$ cat src/rtl/mem_xfer_sequencer.sv
// Phase sequencer for the RAM A / RAM B datapath: loads A, waits a gap,
// interleaves B writes with B pointer steps, then drains B. Tracks both
// address pointers and offers a start/busy/done handshake with stall support.
module mem_xfer_sequencer #(
    parameter int DEPTH_A      = 8,
    parameter int GAP_CYC      = 2,
    parameter int XFER_CNT     = 4,
    parameter int DRAIN_CNT    = 4,
    parameter int ADDR_W       = 4,
    parameter int AUTO_RESTART = 0
) (
    input  logic              clk,
    input  logic              Reset,
    input  logic              start,
    input  logic              stall,
    output logic              WEA,
    output logic              IncA,
    output logic              WEB,
    output logic              IncB,
    output logic [ADDR_W-1:0] addr_a,
    output logic [ADDR_W-1:0] addr_b,
    output logic              busy,
    output logic              done,
    output logic [2:0]        phase
);

    // Reject parameter values the sequence cannot honour.
    generate
        if ((DEPTH_A < 1) || (GAP_CYC < 0) || (XFER_CNT < 1) || (DRAIN_CNT < 0) ||
            (ADDR_W < 1) || ((AUTO_RESTART != 0) && (AUTO_RESTART != 1))) begin : g_param_check
            $error("mem_xfer_sequencer: illegal parameter value");
        end
    endgenerate

    // Counter width sized to the longest phase (pair count included).
    localparam int MAX_AG  = (DEPTH_A > GAP_CYC) ? DEPTH_A : GAP_CYC;
    localparam int MAX_XD  = (XFER_CNT > DRAIN_CNT) ? XFER_CNT : DRAIN_CNT;
    localparam int MAX_LEN = (MAX_AG > MAX_XD) ? MAX_AG : MAX_XD;
    localparam int unsigned CNT_W = (MAX_LEN > 1) ? $clog2(MAX_LEN) : 1;

    // Terminal counts; zero-length phases are skipped so their value is unused.
    localparam logic [CNT_W-1:0] LOAD_LAST  = CNT_W'(DEPTH_A - 1);
    localparam logic [CNT_W-1:0] GAP_LAST   = CNT_W'((GAP_CYC > 0) ? GAP_CYC - 1 : 0);
    localparam logic [CNT_W-1:0] PAIR_LAST  = CNT_W'(XFER_CNT - 1);
    localparam logic [CNT_W-1:0] DRAIN_LAST = CNT_W'((DRAIN_CNT > 0) ? DRAIN_CNT - 1 : 0);

    typedef enum logic [2:0] {
        S_IDLE   = 3'd0,
        S_LOAD_A = 3'd1,
        S_GAP    = 3'd2,
        S_XFER_W = 3'd3,
        S_XFER_I = 3'd4,
        S_DRAIN  = 3'd5,
        S_DONE   = 3'd6
    } state_t;

    // Successor states for phases that may be configured away.
    localparam state_t AFTER_LOAD = (GAP_CYC > 0)   ? S_GAP   : S_XFER_W;
    localparam state_t AFTER_XFER = (DRAIN_CNT > 0) ? S_DRAIN : S_DONE;

    // Output flag vector layout: {wea, inca, web, incb, busy, done}.
    localparam int unsigned F_WEA  = 5;
    localparam int unsigned F_INCA = 4;
    localparam int unsigned F_WEB  = 3;
    localparam int unsigned F_INCB = 2;
    localparam int unsigned F_BUSY = 1;
    localparam int unsigned F_DONE = 0;

    state_t             state_q;
    logic [5:0]         flags_q;
    logic [CNT_W-1:0]   cnt_q;
    logic [CNT_W-1:0]   pair_q;
    logic [ADDR_W-1:0]  addr_a_q;
    logic [ADDR_W-1:0]  addr_b_q;
    logic               frozen;

    // Moore decode of the flags a state presents; loaded together with the state.
    function automatic logic [5:0] state_flags(input state_t s);
        logic [5:0] f;
        f = 6'b000000;
        case (s)
            S_LOAD_A: f = 6'b110010;
            S_GAP:    f = 6'b000010;
            S_XFER_W: f = 6'b001010;
            S_XFER_I: f = 6'b000110;
            S_DRAIN:  f = 6'b000110;
            S_DONE:   f = 6'b000011;
            default:  f = 6'b000000;
        endcase
        return f;
    endfunction

    // A stall freezes everything except in IDLE, where start is still honoured.
    assign frozen = stall && (state_q != S_IDLE);

    // Sequencer: state, registered output flags, phase/pair counters and pointers.
    always_ff @(posedge clk or posedge Reset) begin
        if (Reset) begin
            state_q  <= S_IDLE;
            flags_q  <= 6'b000000;
            cnt_q    <= '0;
            pair_q   <= '0;
            addr_a_q <= '0;
            addr_b_q <= '0;
        end else if (!frozen) begin
            case (state_q)
                S_IDLE: begin
                    if (start || (AUTO_RESTART != 0)) begin
                        state_q  <= S_LOAD_A;
                        flags_q  <= state_flags(S_LOAD_A);
                        cnt_q    <= '0;
                        pair_q   <= '0;
                        addr_a_q <= '0;
                        addr_b_q <= '0;
                    end
                end

                S_LOAD_A: begin
                    addr_a_q <= addr_a_q + ADDR_W'(1);
                    if (cnt_q == LOAD_LAST) begin
                        cnt_q   <= '0;
                        state_q <= AFTER_LOAD;
                        flags_q <= state_flags(AFTER_LOAD);
                    end else begin
                        cnt_q <= cnt_q + CNT_W'(1);
                    end
                end

                S_GAP: begin
                    if (cnt_q == GAP_LAST) begin
                        cnt_q   <= '0;
                        state_q <= S_XFER_W;
                        flags_q <= state_flags(S_XFER_W);
                    end else begin
                        cnt_q <= cnt_q + CNT_W'(1);
                    end
                end

                S_XFER_W: begin
                    state_q <= S_XFER_I;
                    flags_q <= state_flags(S_XFER_I);
                end

                S_XFER_I: begin
                    addr_b_q <= addr_b_q + ADDR_W'(1);
                    if (pair_q == PAIR_LAST) begin
                        pair_q  <= '0;
                        cnt_q   <= '0;
                        state_q <= AFTER_XFER;
                        flags_q <= state_flags(AFTER_XFER);
                    end else begin
                        pair_q  <= pair_q + CNT_W'(1);
                        state_q <= S_XFER_W;
                        flags_q <= state_flags(S_XFER_W);
                    end
                end

                S_DRAIN: begin
                    addr_b_q <= addr_b_q + ADDR_W'(1);
                    if (cnt_q == DRAIN_LAST) begin
                        cnt_q   <= '0;
                        state_q <= S_DONE;
                        flags_q <= state_flags(S_DONE);
                    end else begin
                        cnt_q <= cnt_q + CNT_W'(1);
                    end
                end

                S_DONE: begin
                    state_q <= S_IDLE;
                    flags_q <= state_flags(S_IDLE);
                end

                default: begin
                    state_q <= S_IDLE;
                    flags_q <= 6'b000000;
                    cnt_q   <= '0;
                    pair_q  <= '0;
                end
            endcase
        end
    end

    // Strobes are the registered flags gated by stall; the rest come straight from flops.
    assign WEA    = flags_q[F_WEA]  & ~stall;
    assign IncA   = flags_q[F_INCA] & ~stall;
    assign WEB    = flags_q[F_WEB]  & ~stall;
    assign IncB   = flags_q[F_INCB] & ~stall;
    assign busy   = flags_q[F_BUSY];
    assign done   = flags_q[F_DONE];
    assign phase  = state_q;
    assign addr_a = addr_a_q;
    assign addr_b = addr_b_q;

endmodule

$ cat config.mk
export PLATFORM = ihp-sg13g2
export DESIGN_NAME = mem_xfer_sequencer
export DESIGN_NICKNAME = d
export VERILOG_FILES = /design/src/rtl/mem_xfer_sequencer.sv
export SDC_FILE = /design/constraint.sdc
export NUM_CORES = 1
export LEC_CHECK = 0
export BUFFER_PORTS_ARGS = -buffer_cell sg13g2_buf_2
export CAP_MARGIN = 20
export CORE_MARGIN = 20
export CORE_UTILIZATION = 55
export DETAILED_ROUTE_END_ITERATION = 16
export GPL_TIMING_DRIVEN = 0
export HOLD_SLACK_MARGIN = 0.03
export PLACE_DENSITY = 0.81
export SYNTH_ARGS = -nofsm -noshare
export SYNTH_HDL_FRONTEND = slang
export SYNTH_SLANG_ARGS = --single-unit
$ cat constraint.sdc
create_clock -name clk -period 1.5 [get_ports clk]
set_input_delay 0.375 -clock clk [delete_from_list [all_inputs] [get_ports clk]]
set_output_delay 0.375 -clock clk [all_outputs]
set_load 0.1 [all_outputs]
==> metrics.txt, run 1 <==
# TYPE chip_impl_metric gauge
chip_impl_info{name="critPathLaunchType",value="input pin"} 1
chip_impl_metric{name="wl_metal3",unit="mm"} 1.72
chip_impl_info{name="holdCritPathClass",value="flip-flop to flip-flop"} 1
chip_impl_info{name="largest_family_of_logic_cells_by_synthesized_area",value="simple AND/OR/NAND/NOR gates"} 1
chip_impl_metric{name="synth.lib_cells_used.distinct",unit=""} 26
chip_impl_metric{name="final.setup_skew",unit="ns"} 0.00636
chip_impl_metric{name="track_usage",unit="%"} 5.84
chip_impl_metric{name="antenna_violations_before_repair",unit=""} 0
chip_impl_metric{name="worst-slew-pin-transition",unit="ns"} 0.244
chip_impl_info{name="run_status",value="finished clean"} 1
chip_impl_metric{name="synthDominantCellAreaShare",unit="%"} 46.0
chip_impl_metric{name="first_pass_detailed_route_iteration_total",unit=""} 4
chip_impl_metric{name="die_h",unit="microns"} 105
chip_impl_metric{name="syn_to_final_growth",unit="%"} 14.0
chip_impl_metric{name="fp.dieArea",unit="sq um"} 11100
chip_impl_metric{name="max-clock-path-buffers",unit=""} 2
chip_impl_metric{name="seq_area_frac_synth",unit="%"} 46.0
chip_impl_metric{name="post_drt_wl_per_cell",unit="microns"} 22.8
chip_impl_metric{name="detailroute.via_count",unit=""} 1148
chip_impl_metric{name="dp.final_hpwl",unit="mm"} 3.47
chip_impl_metric{name="gpl.final_weighted_congestion",unit=""} 0.488
chip_impl_info{name="post-synth-top-count-cell",value="sg13g2_dfrbpq_1"} 1
chip_impl_metric{name="irDropWorstVdd",unit="uV"} 6120
chip_impl_metric{name="cts.sinks",unit=""} 22
chip_impl_info{name="synth_top_cell_by_area",value="sg13g2_dfrbpq_1"} 1
chip_impl_metric{name="cp.required",unit="ns"} 1.12
chip_impl_metric{name="timing.final.setup_violations",unit=""} 0
chip_impl_metric{name="power.density",unit="nW/um^2"} 1120
chip_impl_metric{name="cp.buffers_inverters",unit=""} 5
chip_impl_metric{name="drive_above_1_share",unit="%"} 16.8
chip_impl_info{name="worst_path_most_repeated_cell",value="sg13g2_buf_2"} 1
chip_impl_info{name="cts.root.buffer_cell",value="sg13g2_buf_2"} 1
chip_impl_metric{name="post_synth_inst_count",unit=""} 152
chip_impl_metric{name="max_cap_violations",unit=""} 0
chip_impl_metric{name="drt_via_density",unit=""} 6.04
chip_impl_metric{name="yosys-mux-area-fraction",unit="%"} 8.52
chip_impl_info{name="crit_path_cell_trace",value="buf_2 > buf_2 > buf_1 > nor2b_2 > buf_4 > buf_2"} 1
chip_impl_metric{name="design.final.nets",unit=""} 194
chip_impl_metric{name="max_frequency",unit="MHz"} 696
chip_impl_info{name="tritoncts_clock_tree",value="done"} 1
chip_impl_metric{name="grt_overflow_total",unit=""} 0
chip_impl_metric{name="synth_nets",unit=""} 156
chip_impl_metric{name="routed_wirelength",unit="mm"} 4.33
chip_impl_metric{name="detail_route.drc_violations",unit=""} 0
chip_impl_metric{name="largest_incremental_delay_on_the_critical_path",unit="ns"} 0.21
chip_impl_metric{name="number_of_max_fanout_violations_in_the_final_report",unit=""} 0
chip_impl_metric{name="synth-compound-area-share",unit="%"} 13.6
chip_impl_metric{name="drtAntennaViolNets",unit=""} 0
chip_impl_metric{name="wl_metal4",unit="microns"} 191
chip_impl_info{name="synth_common_cells",value="sg13g2_dfrbpq_1, sg13g2_o21ai_1, sg13g2_nand2_1, sg13g2_nand2b_1"} 1
chip_impl_metric{name="yosys.area_share.simple",unit="%"} 24.9
chip_impl_metric{name="final_max_slew_viols",unit=""} 0
chip_impl_metric{name="cts-resized-gates",unit=""} 0
chip_impl_metric{name="maximum_number_of_pins_on_one_net_before_global_route_repair",unit=""} 9
chip_impl_info{name="crit_slowest_cell",value="sg13g2_buf_2"} 1
chip_impl_metric{name="grt_pass1_vias",unit=""} 1145
chip_impl_metric{name="numPlacedInstances",unit=""} 183
chip_impl_metric{name="worst_r2r_path_depth",unit=""} 5
chip_impl_metric{name="initial_utilization",unit="%"} 59.8
chip_impl_metric{name="io_pins",unit=""} 21
chip_impl_metric{name="finalHoldViolations",unit=""} 0
chip_impl_metric{name="placement.cell_area",unit="sq um"} 2610
chip_impl_metric{name="detailedRoute.firstIterationViolations",unit=""} 87
chip_impl_metric{name="cts-htree-levels",unit=""} 2
chip_impl_metric{name="fill_cells",unit=""} 203
chip_impl_metric{name="timing.max_slew.rel_slack",unit="%"} 90.3
chip_impl_info{name="worstSetupPathType",value="input pin to output pin"} 1
chip_impl_metric{name="power.share.switching",unit="%"} 43.4
chip_impl_metric{name="worstHoldPathCells",unit=""} 2
chip_impl_metric{name="core_area",unit="sq um"} 3920
chip_impl_metric{name="cts.repair_timing.setup_buffer_count",unit=""} 0
chip_impl_metric{name="synth_seq_cells",unit=""} 22
chip_impl_metric{name="p_leak",unit="nW"} 89.9
chip_impl_info{name="endpoint_kind",value="output pin"} 1
chip_impl_info{name="synth_ff_type",value="sg13g2_dfrbpq_1"} 1
chip_impl_metric{name="ys_warn_count",unit=""} 1
chip_impl_metric{name="post_layout_nonfiller_instances",unit=""} 190
chip_impl_metric{name="crit_arrival",unit="ns"} 1.06
chip_impl_metric{name="antenna_diode_count",unit=""} 0
chip_impl_info{name="reg2reg_to",value="flags_q[3]$_DFFE_PP0P_"} 1
chip_impl_metric{name="seqPwrFrac",unit="%"} 40.1
chip_impl_info{name="hold_path_startpoint",value="pair_q[2]$_DFFE_PP0P_"} 1
chip_impl_metric{name="comb_power_share",unit="%"} 53.3
chip_impl_metric{name="internal_portion_of_total_power",unit="mW"} 1.69
chip_impl_metric{name="post-route-min-period",unit="ns"} 1.44
chip_impl_metric{name="clkTransAtPathRegs",unit="ns"} 0.07
chip_impl_info{name="worst_path_dominant_cell_family",value="buffers and inverters"} 1
chip_impl_metric{name="finish.utilization",unit="%"} 68.1
chip_impl_metric{name="routedLengthmetal2",unit="mm"} 2.41
chip_impl_info{name="hold_end",value="pair_q[2]$_DFFE_PP0P_"} 1
chip_impl_metric{name="switchingPower",unit="mW"} 1.29
chip_impl_info{name="r2r-start",value="phase[0]$_DFFE_PP0P_"} 1
chip_impl_metric{name="final.setup.tns",unit="ns"} 0
chip_impl_metric{name="ctsHoldBuffers",unit=""} 0
chip_impl_metric{name="cts_buffers",unit=""} 5
chip_impl_metric{name="power.clock.fraction",unit="%"} 6.6
chip_impl_metric{name="clk-insertion-delay-late",unit="ns"} 0.20
chip_impl_metric{name="synth_xor_area_share",unit="%"} 1.86
chip_impl_metric{name="fin_worst_hold_slack",unit="ns"} 0.285
chip_impl_metric{name="min_period_over_period",unit="%"} 95.8
chip_impl_metric{name="core.rowCount",unit=""} 16
chip_impl_metric{name="total_power",unit="mW"} 2.98
chip_impl_info{name="post_synth_main_area_contributors",value="sg13g2_dfrbpq_1, sg13g2_mux2_1, sg13g2_o21ai_1, sg13g2_nand2b_1, sg13g2_a21oi_1"} 1
chip_impl_metric{name="buffer_ports.inserted",unit=""} 20
chip_impl_metric{name="dieWidth",unit="microns"} 105
chip_impl_metric{name="synth.cell_area",unit="sq um"} 2340
chip_impl_metric{name="well_tap_count",unit=""} 0
chip_impl_metric{name="postSynthAreaPerCell",unit="sq um"} 15.4
chip_impl_metric{name="place_ws",unit="ns"} 0.0596
chip_impl_metric{name="r2r_slack",unit="ns"} 0.14
chip_impl_metric{name="final_area",unit="sq um"} 2670
chip_impl_metric{name="grt_pass1_wl",unit="mm"} 7.01
chip_impl_metric{name="path_max_fanout",unit=""} 8
chip_impl_metric{name="final.setup.worst_slack",unit="ns"} 0.0628
chip_impl_info{name="grt_setup_unrepaired",value="no"} 1
worst max-delay path by stage:
stage,startpoint,end,depth (start not counted)
floorplan,stall,WEA,3
global placement,phase[0]$_DFFE_PP0P_,flags_q[3]$_DFFE_PP0P_,5
detailed placement,stall,addr_a[3]$_DFFE_PP0P_,7
CTS,stall,WEA,6
global route,phase[0]$_DFFE_PP0P_,flags_q[3]$_DFFE_PP0P_,5
finish,stall,WEA,6
registers in the layout (all words and copies together) (netlist names):
signal	cells
addr_b	4
cnt_q	3
addr_a	4
phase	3
pair_q	3
flags_q	5
kinds of logic after synthesis:
family                    Yosys count
AOI/OAI and AO/OA                  33
xor gates and xnor gates            3
buffers and inverters              17
DFF                                22
muxes                              11
and+or+nand+nor                    66
layout make-up:
cell class                 count  area [sq um]  share of cell area [%]
multi-input combinational    113          1150                    43.1
sequential                    22          1080                    40.4
timing repair buffer          31           261                    9.78
buffer                         8          76.2                    2.85
inverter                       9          49.0                    1.83
clock buffer                   5          45.4                    1.70
clock inverter                 2          10.9                   0.408
layout by cell type (no fill, tap or decap):
| cell type | netlist | layout |
|---|---|---|
| sg13g2_a21o_1 | 3 | 3 |
| sg13g2_a21oi_1 | 11 | 11 |
| sg13g2_a221oi_1 | 1 | 1 |
| sg13g2_a22oi_1 | 2 | 2 |
| sg13g2_and2_1 | 3 | 3 |
| sg13g2_and4_1 | 1 | 1 |
| sg13g2_buf_1 | 5 | 15 |
| sg13g2_buf_2 | 2 | 27 |
| sg13g2_buf_4 | 1 | 2 |
| sg13g2_dfrbpq_1 | 22 | 22 |
| sg13g2_inv_1 | 9 | 11 |
| sg13g2_mux2_1 | 11 | 11 |
| sg13g2_nand2_1 | 12 | 12 |
| sg13g2_nand2_2 | 1 | 1 |
| sg13g2_nand2b_1 | 12 | 12 |
| sg13g2_nand3_1 | 5 | 5 |
| sg13g2_nand3b_1 | 2 | 2 |
| sg13g2_nor2_1 | 10 | 10 |
| sg13g2_nor2b_1 | 10 | 9 |
| sg13g2_nor2b_2 | 0 | 1 |
| sg13g2_nor3_1 | 3 | 3 |
| sg13g2_nor3_2 | 1 | 1 |
| sg13g2_nor4_1 | 2 | 2 |
| sg13g2_o21ai_1 | 16 | 16 |
| sg13g2_or2_1 | 4 | 4 |
| sg13g2_xnor2_1 | 2 | 2 |
| sg13g2_xor2_1 | 1 | 1 |
power groups by stage:
stage / clock network [mW] / logic (mW) / registers [mW]
2_1_floorplan: 0 / 0.813 / 1.65
3_3_place_gp: 0 / 1.51 / 1.20
3_5_place_dp: 0 / 1.58 / 1.21
4_1_cts: 0.203 / 1.59 / 1.20
5_1_grt: 0.223 / 1.69 / 1.21
6_report: 0.197 / 1.59 / 1.20
tightest hold or removal path, cell delays in order, from the launching register on:
cell and delay [ns]:
sg13g2_dfrbpq_1 0.18, sg13g2_inv_1 0.04, sg13g2_a21oi_1 0.04
metal layers:
layer   up-vias  global-route usage, %  part of all wire, %
Metal5        -                      0                    0
Metal1      604                      -                    -
Metal3       36                   8.57                   40
Metal4        0                  0.313                  4.4
Metal2      508                   15.4                   56
Power figures use the tool's default switching activity.
==> run 2: changes to the inputs <==
Settings changed: CORE_UTILIZATION 55 to 51, PLACE_DENSITY 0.81 to 0.79.
Clock period 1.5 ns to 1.2 ns, I/O delays scaled along.
==> run 2 against run 1 <==
The run now ends with setup timing unresolved. Design area increased by 9.2%. Register-to-register slack got worse by 0.14 ns. Cell count increased by 7.4%. Clock power increased by 27%. Critical path type is now flip-flop to flip-flop. Critical endpoint is now flags_q[2]$_DFFE_PP0P_. Largest power group unchanged.
==> metrics.txt, run 2 (same netlist as run 1, synthesis figures left out) <==
# TYPE chip_impl_metric gauge
chip_impl_metric{name="final_max_slew_viols",unit=""} 0
chip_impl_metric{name="cts-htree-levels",unit=""} 2
chip_impl_metric{name="detail_route.drc_violations",unit=""} 0
chip_impl_metric{name="well_tap_count",unit=""} 0
chip_impl_metric{name="min_period_over_period",unit="%"} 100
chip_impl_metric{name="fp.dieArea",unit="sq um"} 11600
chip_impl_metric{name="ctsHoldBuffers",unit=""} 0
chip_impl_info{name="crit_slowest_cell",value="sg13g2_dfrbpq_2"} 1
chip_impl_metric{name="clk-insertion-delay-late",unit="ns"} 0.20
chip_impl_metric{name="final.setup.worst_slack",unit="ns"} -0.00491
chip_impl_metric{name="cts.sinks",unit=""} 22
chip_impl_metric{name="number_of_max_fanout_violations_in_the_final_report",unit=""} 0
chip_impl_metric{name="timing.final.setup_violations",unit=""} 1
chip_impl_metric{name="worst-slew-pin-transition",unit="ns"} 0.233
chip_impl_metric{name="track_usage",unit="%"} 6.11
chip_impl_metric{name="path_max_fanout",unit=""} 8
chip_impl_metric{name="place_ws",unit="ns"} -0.147
chip_impl_metric{name="detailroute.via_count",unit=""} 1277
chip_impl_metric{name="initial_utilization",unit="%"} 54.2
chip_impl_metric{name="max_frequency",unit="MHz"} 830
chip_impl_metric{name="cp.required",unit="ns"} 1.28
chip_impl_metric{name="core.rowCount",unit=""} 17
chip_impl_metric{name="p_leak",unit="nW"} 106
chip_impl_info{name="critPathLaunchType",value="flip-flop"} 1
chip_impl_info{name="layout_commonest_cell",value="sg13g2_buf_2"} 1
chip_impl_metric{name="post_drt_wl_per_cell",unit="microns"} 24.1
chip_impl_metric{name="grt_pass1_wl",unit="mm"} 7.60
chip_impl_metric{name="detailedRoute.firstIterationViolations",unit=""} 75
chip_impl_metric{name="finalHoldViolations",unit=""} 0
chip_impl_metric{name="design.final.nets",unit=""} 208
chip_impl_info{name="worst_path_dominant_cell_family",value="simple AND/OR/NAND/NOR gates"} 1
chip_impl_metric{name="max_cap_violations",unit=""} 0
chip_impl_metric{name="dieWidth",unit="microns"} 108
chip_impl_info{name="crit_path_cell_trace",value="buf_1 > buf_2 > nor2b_2 > nand2_1 > nand2b_1 > nand2_2 > buf_4 > mux2_1"} 1
chip_impl_metric{name="fill_cells",unit=""} 211
chip_impl_metric{name="grt_overflow_total",unit=""} 0
chip_impl_metric{name="clkTransAtPathRegs",unit="ns"} 0.07
chip_impl_metric{name="syn_to_final_growth",unit="%"} 24.5
chip_impl_metric{name="io_pins",unit=""} 21
chip_impl_metric{name="final.setup_skew",unit="ns"} 0.00196
chip_impl_metric{name="core_area",unit="sq um"} 4320
chip_impl_metric{name="cts_buffers",unit=""} 5
chip_impl_metric{name="wl_metal3",unit="mm"} 2.06
chip_impl_info{name="grt_setup_unrepaired",value="yes"} 1
chip_impl_metric{name="max_reg_flops",unit=""} 5
chip_impl_metric{name="die_h",unit="microns"} 108
chip_impl_info{name="holdCritPathClass",value="flip-flop to flip-flop"} 1
chip_impl_metric{name="wl_metal4",unit="microns"} 391
chip_impl_metric{name="routedLengthmetal2",unit="mm"} 2.44
chip_impl_metric{name="crit_arrival",unit="ns"} 1.29
chip_impl_info{name="failing_checks",value="setup timing"} 1
chip_impl_metric{name="drtAntennaViolNets",unit=""} 0
chip_impl_metric{name="irDropWorstVdd",unit="uV"} 17300
chip_impl_metric{name="grt_pass1_vias",unit=""} 1241
chip_impl_metric{name="largest_incremental_delay_on_the_critical_path",unit="ns"} 0.22
chip_impl_metric{name="antenna_diode_count",unit=""} 0
chip_impl_metric{name="maximum_number_of_pins_on_one_net_before_global_route_repair",unit=""} 9
chip_impl_info{name="final_cell_mix",value="sg13g2_buf_2, sg13g2_dfrbpq_1, sg13g2_buf_1, sg13g2_o21ai_1, sg13g2_nand2_1"} 1
chip_impl_info{name="endpoint_kind",value="flip-flop"} 1
chip_impl_metric{name="routed_wirelength",unit="mm"} 4.92
chip_impl_metric{name="cp.buffers_inverters",unit=""} 3
chip_impl_metric{name="drive_above_1_share",unit="%"} 26.0
chip_impl_metric{name="power.density",unit="nW/um^2"} 1390
chip_impl_metric{name="total_power",unit="mW"} 4.05
chip_impl_metric{name="first_pass_detailed_route_iteration_total",unit=""} 4
chip_impl_metric{name="timing.max_slew.rel_slack",unit="%"} 90.7
chip_impl_metric{name="post-route-min-period",unit="ns"} 1.20
chip_impl_metric{name="drt_via_density",unit=""} 6.26
chip_impl_info{name="tritoncts_clock_tree",value="done"} 1
chip_impl_info{name="max_flop_register",value="flags_q"} 1
chip_impl_info{name="cts.root.buffer_cell",value="sg13g2_buf_2"} 1
chip_impl_metric{name="max-clock-path-buffers",unit=""} 2
chip_impl_info{name="worstSetupPathType",value="flip-flop to flip-flop"} 1
chip_impl_info{name="run_status",value="complete, but fails checks"} 1
chip_impl_metric{name="antenna_violations_before_repair",unit=""} 0
chip_impl_metric{name="gpl.final_weighted_congestion",unit=""} 0.493
chip_impl_metric{name="buffer_ports.inserted",unit=""} 20
chip_impl_metric{name="dp.final_hpwl",unit="mm"} 3.53
[run 2: cell types whose count changed in the layout (fill, tap and decap cells not counted)]
cell,change
sg13g2_nor4_2,+2
sg13g2_buf_8,+3
sg13g2_buf_1,+3
sg13g2_buf_2,+2
sg13g2_nand2b_1,-1
sg13g2_nor4_1,-2
sg13g2_buf_4,+6
sg13g2_nor2_1,-2
sg13g2_nor2b_1,-2
sg13g2_dfrbpq_2,+3
sg13g2_nor2b_2,+2
sg13g2_nor2_2,+2
sg13g2_nand2b_2,+1
sg13g2_dfrbpq_1,-3
[run 2: final timing paths]
| kind | start | endpoint | slack, ns | cells past startpoint |
|---|---|---|---|---|
| max | phase[1]$_DFFE_PP0P_ | flags_q[2]$_DFFE_PP0P_ | -0.005 | 8 |
| min | pair_q[2]$_DFFE_PP0P_ | pair_q[2]$_DFFE_PP0P_ | 0.28 | 2 |
| max reg2reg | phase[1]$_DFFE_PP0P_ | flags_q[2]$_DFFE_PP0P_ | -0.005 | 8 |
| min reg2reg | pair_q[2]$_DFFE_PP0P_ | pair_q[2]$_DFFE_PP0P_ | 0.28 | 2 |
| max in group asynchronous | Reset | cnt_q[0]$_DFFE_PP0P_ | 0.46 | 4 |
| min in group asynchronous | Reset | phase[2]$_DFFE_PP0P_ | 0.43 | 3 |
[run 2: power breakdown]
part	internal (mW)	switching (mW)	total, mW
Clock	0.0886	0.162	0.250
Combinational	0.870	1.42	2.29
Sequential	1.36	0.147	1.51
[run 2: worst reg2reg max path: cells and delay by family (launching register included)]
kind	cells	stage delay [ns]
buffers and inverters	3	0.35
DFF	1	0.22
muxes	1	0.17
and+or+nand+nor	4	0.36
[run 2: layout make-up]
class / count / area (sq um) / area share [%]
multi-input combinational: 113 / 1190 / 40.9
inverter: 9 / 49.0 / 1.68
clock buffer: 5 / 45.4 / 1.56
buffer: 8 / 96.2 / 3.30
timing repair buffer: 45 / 439 / 15.1
sequential: 22 / 1080 / 37.2
clock inverter: 2 / 10.9 / 0.373
[run 2: per-stage QoR]
| stage | cell area [sq um] | TNS (ns) | utilization [%] | hold WS (ns) | std cells |
|---|---|---|---|---|---|
| after floorplan | 2390 | -0.849 | - | 0.249 | 152 |
| after global placement | 2570 | -0.950 | 59.5 | 0.267 | 172 |
| after detailed placement | 2650 | -1.89 | 61.3 | 0.267 | 183 |
| after CTS | 2810 | 0 | 65.2 | 0.288 | 200 |
| after global routing | 2920 | -0.611 | 67.5 | 0.310 | 204 |
| final | 2920 | -0.00491 | 67.5 | 0.281 | 204 |
[run 2: timing repair]
item                                    in CTS  in global routing
setup buffers                               10                  4
endpoints found under the setup margin      21                 21
pin swaps                                    5                  6
resized for setup                            8                 15
[run 2: layer usage]
metal / GRT usage, % / up-vias / share of wire, %
Metal3: 9.07 / 60 / 42
Metal4: 0.474 / 4 / 7.9
Metal5: 0 / - / 0.59
Metal2: 15.8 / 585 / 50
Metal1: - / 628 / -
==> run 3: changes to the inputs <==
Settings changed: ABC_AREA set to 1.
==> run 3 against run 2 <==
The flow now finishes without violations. Total power grew 3.9%. Setup slack gained 0.048 ns. Register-to-register slack gained 0.05 ns. Combinational power grew 3%. First-iteration DRC count grew 41%. Worst hold slack gained 0.015 ns. Design area grew 1.2%. Critical endpoint is now addr_b[1]$_DFFE_PP0P_. Largest power group unchanged. Die area grew 0.30%. Sequential cell count is the same. Global-route usage shrank 0.71 points. Cell count grew 14%.
==> metrics.txt, run 3 <==
# TYPE chip_impl_metric gauge
chip_impl_metric{name="postSynthAreaPerCell",unit="sq um"} 13.2
chip_impl_metric{name="synth_xor_area_share",unit="%"} 1.23
chip_impl_metric{name="yosys.area_share.simple",unit="%"} 37.6
chip_impl_metric{name="buffer_ports.inserted",unit=""} 20
chip_impl_info{name="reg2reg_to",value="addr_b[1]$_DFFE_PP0P_"} 1
chip_impl_info{name="synth_ff_type",value="sg13g2_dfrbpq_1"} 1
chip_impl_metric{name="core_area",unit="sq um"} 4350
chip_impl_metric{name="dp.final_hpwl",unit="mm"} 3.22
chip_impl_info{name="run_status",value="finished clean"} 1
chip_impl_metric{name="area_of_the_multi_input_gates",unit="sq um"} 1160
chip_impl_info{name="holdCritPathClass",value="flip-flop to flip-flop"} 1
chip_impl_info{name="post_synth_main_area_contributors",value="sg13g2_dfrbpq_1, sg13g2_nand2_1, sg13g2_nor2_1, sg13g2_a21oi_1, sg13g2_nand3_1"} 1
chip_impl_metric{name="seq_area_frac_synth",unit="%"} 45.8
chip_impl_metric{name="design.final.nets",unit=""} 236
chip_impl_metric{name="clk-insertion-delay-late",unit="ns"} 0.20
chip_impl_metric{name="antenna_diode_count",unit=""} 0
chip_impl_metric{name="detailroute.via_count",unit=""} 1342
chip_impl_metric{name="initial_utilization",unit="%"} 54.1
chip_impl_metric{name="routed_wirelength",unit="mm"} 4.68
chip_impl_info{name="hold_end",value="flags_q[4]$_DFFE_PP0P_"} 1
chip_impl_metric{name="yosys-mux-area-fraction",unit="%"} 0
chip_impl_metric{name="total_power",unit="mW"} 4.21
chip_impl_info{name="r2r-start",value="phase[2]$_DFFE_PP0P_"} 1
chip_impl_info{name="post-synth-top-count-cell",value="sg13g2_nand2_1"} 1
chip_impl_metric{name="finish.utilization",unit="%"} 67.8
chip_impl_info{name="tritoncts_clock_tree",value="done"} 1
chip_impl_metric{name="wl_metal3",unit="mm"} 1.90
chip_impl_metric{name="io_pins",unit=""} 21
chip_impl_metric{name="worst-slew-pin-transition",unit="ns"} 0.238
chip_impl_metric{name="place_ws",unit="ns"} -0.275
chip_impl_metric{name="worst_r2r_path_depth",unit=""} 10
chip_impl_metric{name="final.setup.tns",unit="ns"} 0
chip_impl_metric{name="synth.lib_cells_used.distinct",unit=""} 20
chip_impl_metric{name="max_frequency",unit="MHz"} 865
chip_impl_metric{name="synth_nets",unit=""} 182
chip_impl_metric{name="min_period_over_period",unit="%"} 96.4
chip_impl_metric{name="finalHoldViolations",unit=""} 0
chip_impl_metric{name="detail_route.drc_violations",unit=""} 0
chip_impl_metric{name="antenna_violations_before_repair",unit=""} 0
chip_impl_metric{name="cts-htree-levels",unit=""} 2
chip_impl_info{name="cts.root.buffer_cell",value="sg13g2_buf_2"} 1
chip_impl_metric{name="ys_warn_count",unit=""} 1
chip_impl_info{name="hold_path_startpoint",value="flags_q[4]$_DFFE_PP0P_"} 1
chip_impl_metric{name="final_max_slew_viols",unit=""} 0
chip_impl_metric{name="r2r_slack",unit="ns"} 0.04
chip_impl_metric{name="max_cap_violations",unit=""} 0
chip_impl_metric{name="final.setup.worst_slack",unit="ns"} 0.0436
chip_impl_metric{name="fill_cells",unit=""} 216
chip_impl_metric{name="core.rowCount",unit=""} 17
chip_impl_metric{name="number_of_max_fanout_violations_in_the_final_report",unit=""} 0
chip_impl_metric{name="irDropWorstVdd",unit="uV"} 14900
chip_impl_metric{name="post_synth_inst_count",unit=""} 178
chip_impl_metric{name="timing.final.setup_violations",unit=""} 0
chip_impl_info{name="largest_family_of_logic_cells_by_synthesized_area",value="simple AND/OR/NAND/NOR gates"} 1
chip_impl_metric{name="grt_pass1_wl",unit="mm"} 6.86
chip_impl_info{name="max_flop_register",value="flags_q"} 1
chip_impl_info{name="layout_commonest_cell",value="sg13g2_nand2_1"} 1
chip_impl_info{name="worstSetupPathType",value="flip-flop to flip-flop"} 1
chip_impl_metric{name="well_tap_count",unit=""} 0
chip_impl_info{name="critPathLaunchType",value="flip-flop"} 1
chip_impl_info{name="final_cell_mix",value="sg13g2_nand2_1, sg13g2_buf_2, sg13g2_buf_1, sg13g2_nor2_1, sg13g2_dfrbpq_1"} 1
chip_impl_metric{name="fin_worst_hold_slack",unit="ns"} 0.296
chip_impl_metric{name="synthDominantCellAreaShare",unit="%"} 45.8
chip_impl_metric{name="post-route-min-period",unit="ns"} 1.16
chip_impl_metric{name="cts.sinks",unit=""} 22
chip_impl_metric{name="fp.dieArea",unit="sq um"} 11600
chip_impl_metric{name="crit_arrival",unit="ns"} 1.24
chip_impl_metric{name="routedLengthmetal2",unit="mm"} 2.50
chip_impl_info{name="synth_top_cell_by_area",value="sg13g2_dfrbpq_1"} 1
chip_impl_metric{name="detailedRoute.firstIterationViolations",unit=""} 106
chip_impl_metric{name="first_pass_detailed_route_iteration_total",unit=""} 4
chip_impl_metric{name="worstHoldPathCells",unit=""} 2
chip_impl_metric{name="die_h",unit="microns"} 108
chip_impl_info{name="synth_common_cells",value="sg13g2_nand2_1, sg13g2_nor2_1, sg13g2_dfrbpq_1, sg13g2_inv_1"} 1
chip_impl_metric{name="drive_above_1_share",unit="%"} 27.5
chip_impl_metric{name="grt_overflow_total",unit=""} 0
chip_impl_metric{name="cp.required",unit="ns"} 1.28
chip_impl_metric{name="wl_metal4",unit="microns"} 276
chip_impl_metric{name="synth.cell_area",unit="sq um"} 2350
chip_impl_metric{name="track_usage",unit="%"} 5.40
chip_impl_metric{name="dieWidth",unit="microns"} 108
chip_impl_metric{name="timing.max_slew.rel_slack",unit="%"} 90.5
chip_impl_metric{name="post_drt_wl_per_cell",unit="microns"} 20.1
chip_impl_metric{name="area.sequential",unit="sq um"} 1080
chip_impl_metric{name="max-clock-path-buffers",unit=""} 2
chip_impl_metric{name="power.density",unit="nW/um^2"} 1430
chip_impl_info{name="endpoint_kind",value="flip-flop"} 1
chip_impl_metric{name="synth_seq_cells",unit=""} 22
chip_impl_metric{name="clkTransAtPathRegs",unit="ns"} 0.07
chip_impl_metric{name="path_max_fanout",unit=""} 8
chip_impl_metric{name="p_leak",unit="nW"} 106
chip_impl_metric{name="maximum_number_of_pins_on_one_net_before_global_route_repair",unit=""} 9
chip_impl_metric{name="drt_via_density",unit=""} 5.76
chip_impl_metric{name="syn_to_final_growth",unit="%"} 25.4
chip_impl_metric{name="synth-compound-area-share",unit="%"} 7.40
chip_impl_metric{name="cts_buffers",unit=""} 5
chip_impl_metric{name="max_reg_flops",unit=""} 5
chip_impl_metric{name="gpl.final_weighted_congestion",unit=""} 0.453
chip_impl_metric{name="drtAntennaViolNets",unit=""} 0
chip_impl_metric{name="grt_pass1_vias",unit=""} 1198
chip_impl_metric{name="final.setup_skew",unit="ns"} 0.0109
-- run 3: cell count changes after synthesis, sizes merged, moves of 3 or more --
cell,previous run,this run
nand2,13,53
nor2,10,27
inv,9,20
mux2,11,0
nand2b,12,1
o21ai,16,7
nand3,5,11
nand4,0,5
buf,8,4
or2,4,0
a21o,3,0
and2,3,0
nor2b,10,7
nor3,4,7
-- run 3: report_power, final --
| part | internal [mW] | switching, mW |
|---|---|---|
| Combinational | 0.759 | 1.60 |
| Sequential | 1.43 | 0.174 |
| Clock | 0.0976 | 0.155 |
| Total | 2.28 | 1.92 |
-- run 3: critical path, cell delays in order, from the launching register on --
cell and delay, ns:
sg13g2_dfrbpq_2 0.24, sg13g2_inv_2 0.05, sg13g2_buf_4 0.10, sg13g2_nand2_1 0.07, sg13g2_nand2_1 0.10, sg13g2_nand2_2 0.06, sg13g2_buf_8 0.09, sg13g2_inv_2 0.03
sg13g2_nor2_2 0.14, sg13g2_buf_1 0.11, sg13g2_o21ai_1 0.05
-- run 3: worst max-delay path by stage --
stage / start / end / slack (ns) / depth (start not counted)
6_report: phase[2]$_DFFE_PP0P_ / addr_b[1]$_DFFE_PP0P_ / 0.04 / 10
5_1_grt: phase[0]$_DFFE_PP0P_ / phase[0]$_DFFE_PP0P_ / -0.03 / 10
4_1_cts: phase[1]$_DFFE_PP0P_ / addr_a[2]$_DFFE_PP0P_ / 0.006 / 11
3_5_place_dp: phase[1]$_DFFE_PP0P_ / addr_b[2]$_DFFE_PP0P_ / -0.27 / 10
3_3_place_gp: start / cnt_q[2]$_DFFE_PP0P_ / -0.02 / 7
2_1_floorplan: stall / WEA / -0.04 / 2
-- run 3: repair_timing --
item,in CTS,in global routing
setup buffers,3,17
pin swaps,5,6
setup endpoints to repair,20,18
resized for setup,10,17
hold buffers,0,0
-- run 3: cell type report --
type / count / area share [%]
Timing Repair Buffer: 47 / 15.3
Inverter: 20 / 4.12
Buffer: 4 / 2.40
Clock inverter: 2 / 0.369
Sequential cell: 22 / 36.7
Multi-Input combinational cell: 132 / 39.4
Clock buffer: 6 / 1.78
-- run 3: kinds of logic after synthesis --
group | Yosys count
simple gates | 111
xor+xnor | 2
compound gates | 19
flops | 22
buf+inv | 24
-- run 3: stage by stage --
stage | area [sq um] | cells
floorplan | 2380 | 178
global placement | 2560 | 198
detailed placement | 2620 | 206
CTS | 2740 | 217
global route | 2950 | 233
finish | 2950 | 233
-- run 3: metal layers --
layer	part of all wire, %	global-route usage [%]
Metal4	5.9	0
Metal5	0	0
Metal2	53	13.6
Metal3	41	8.61
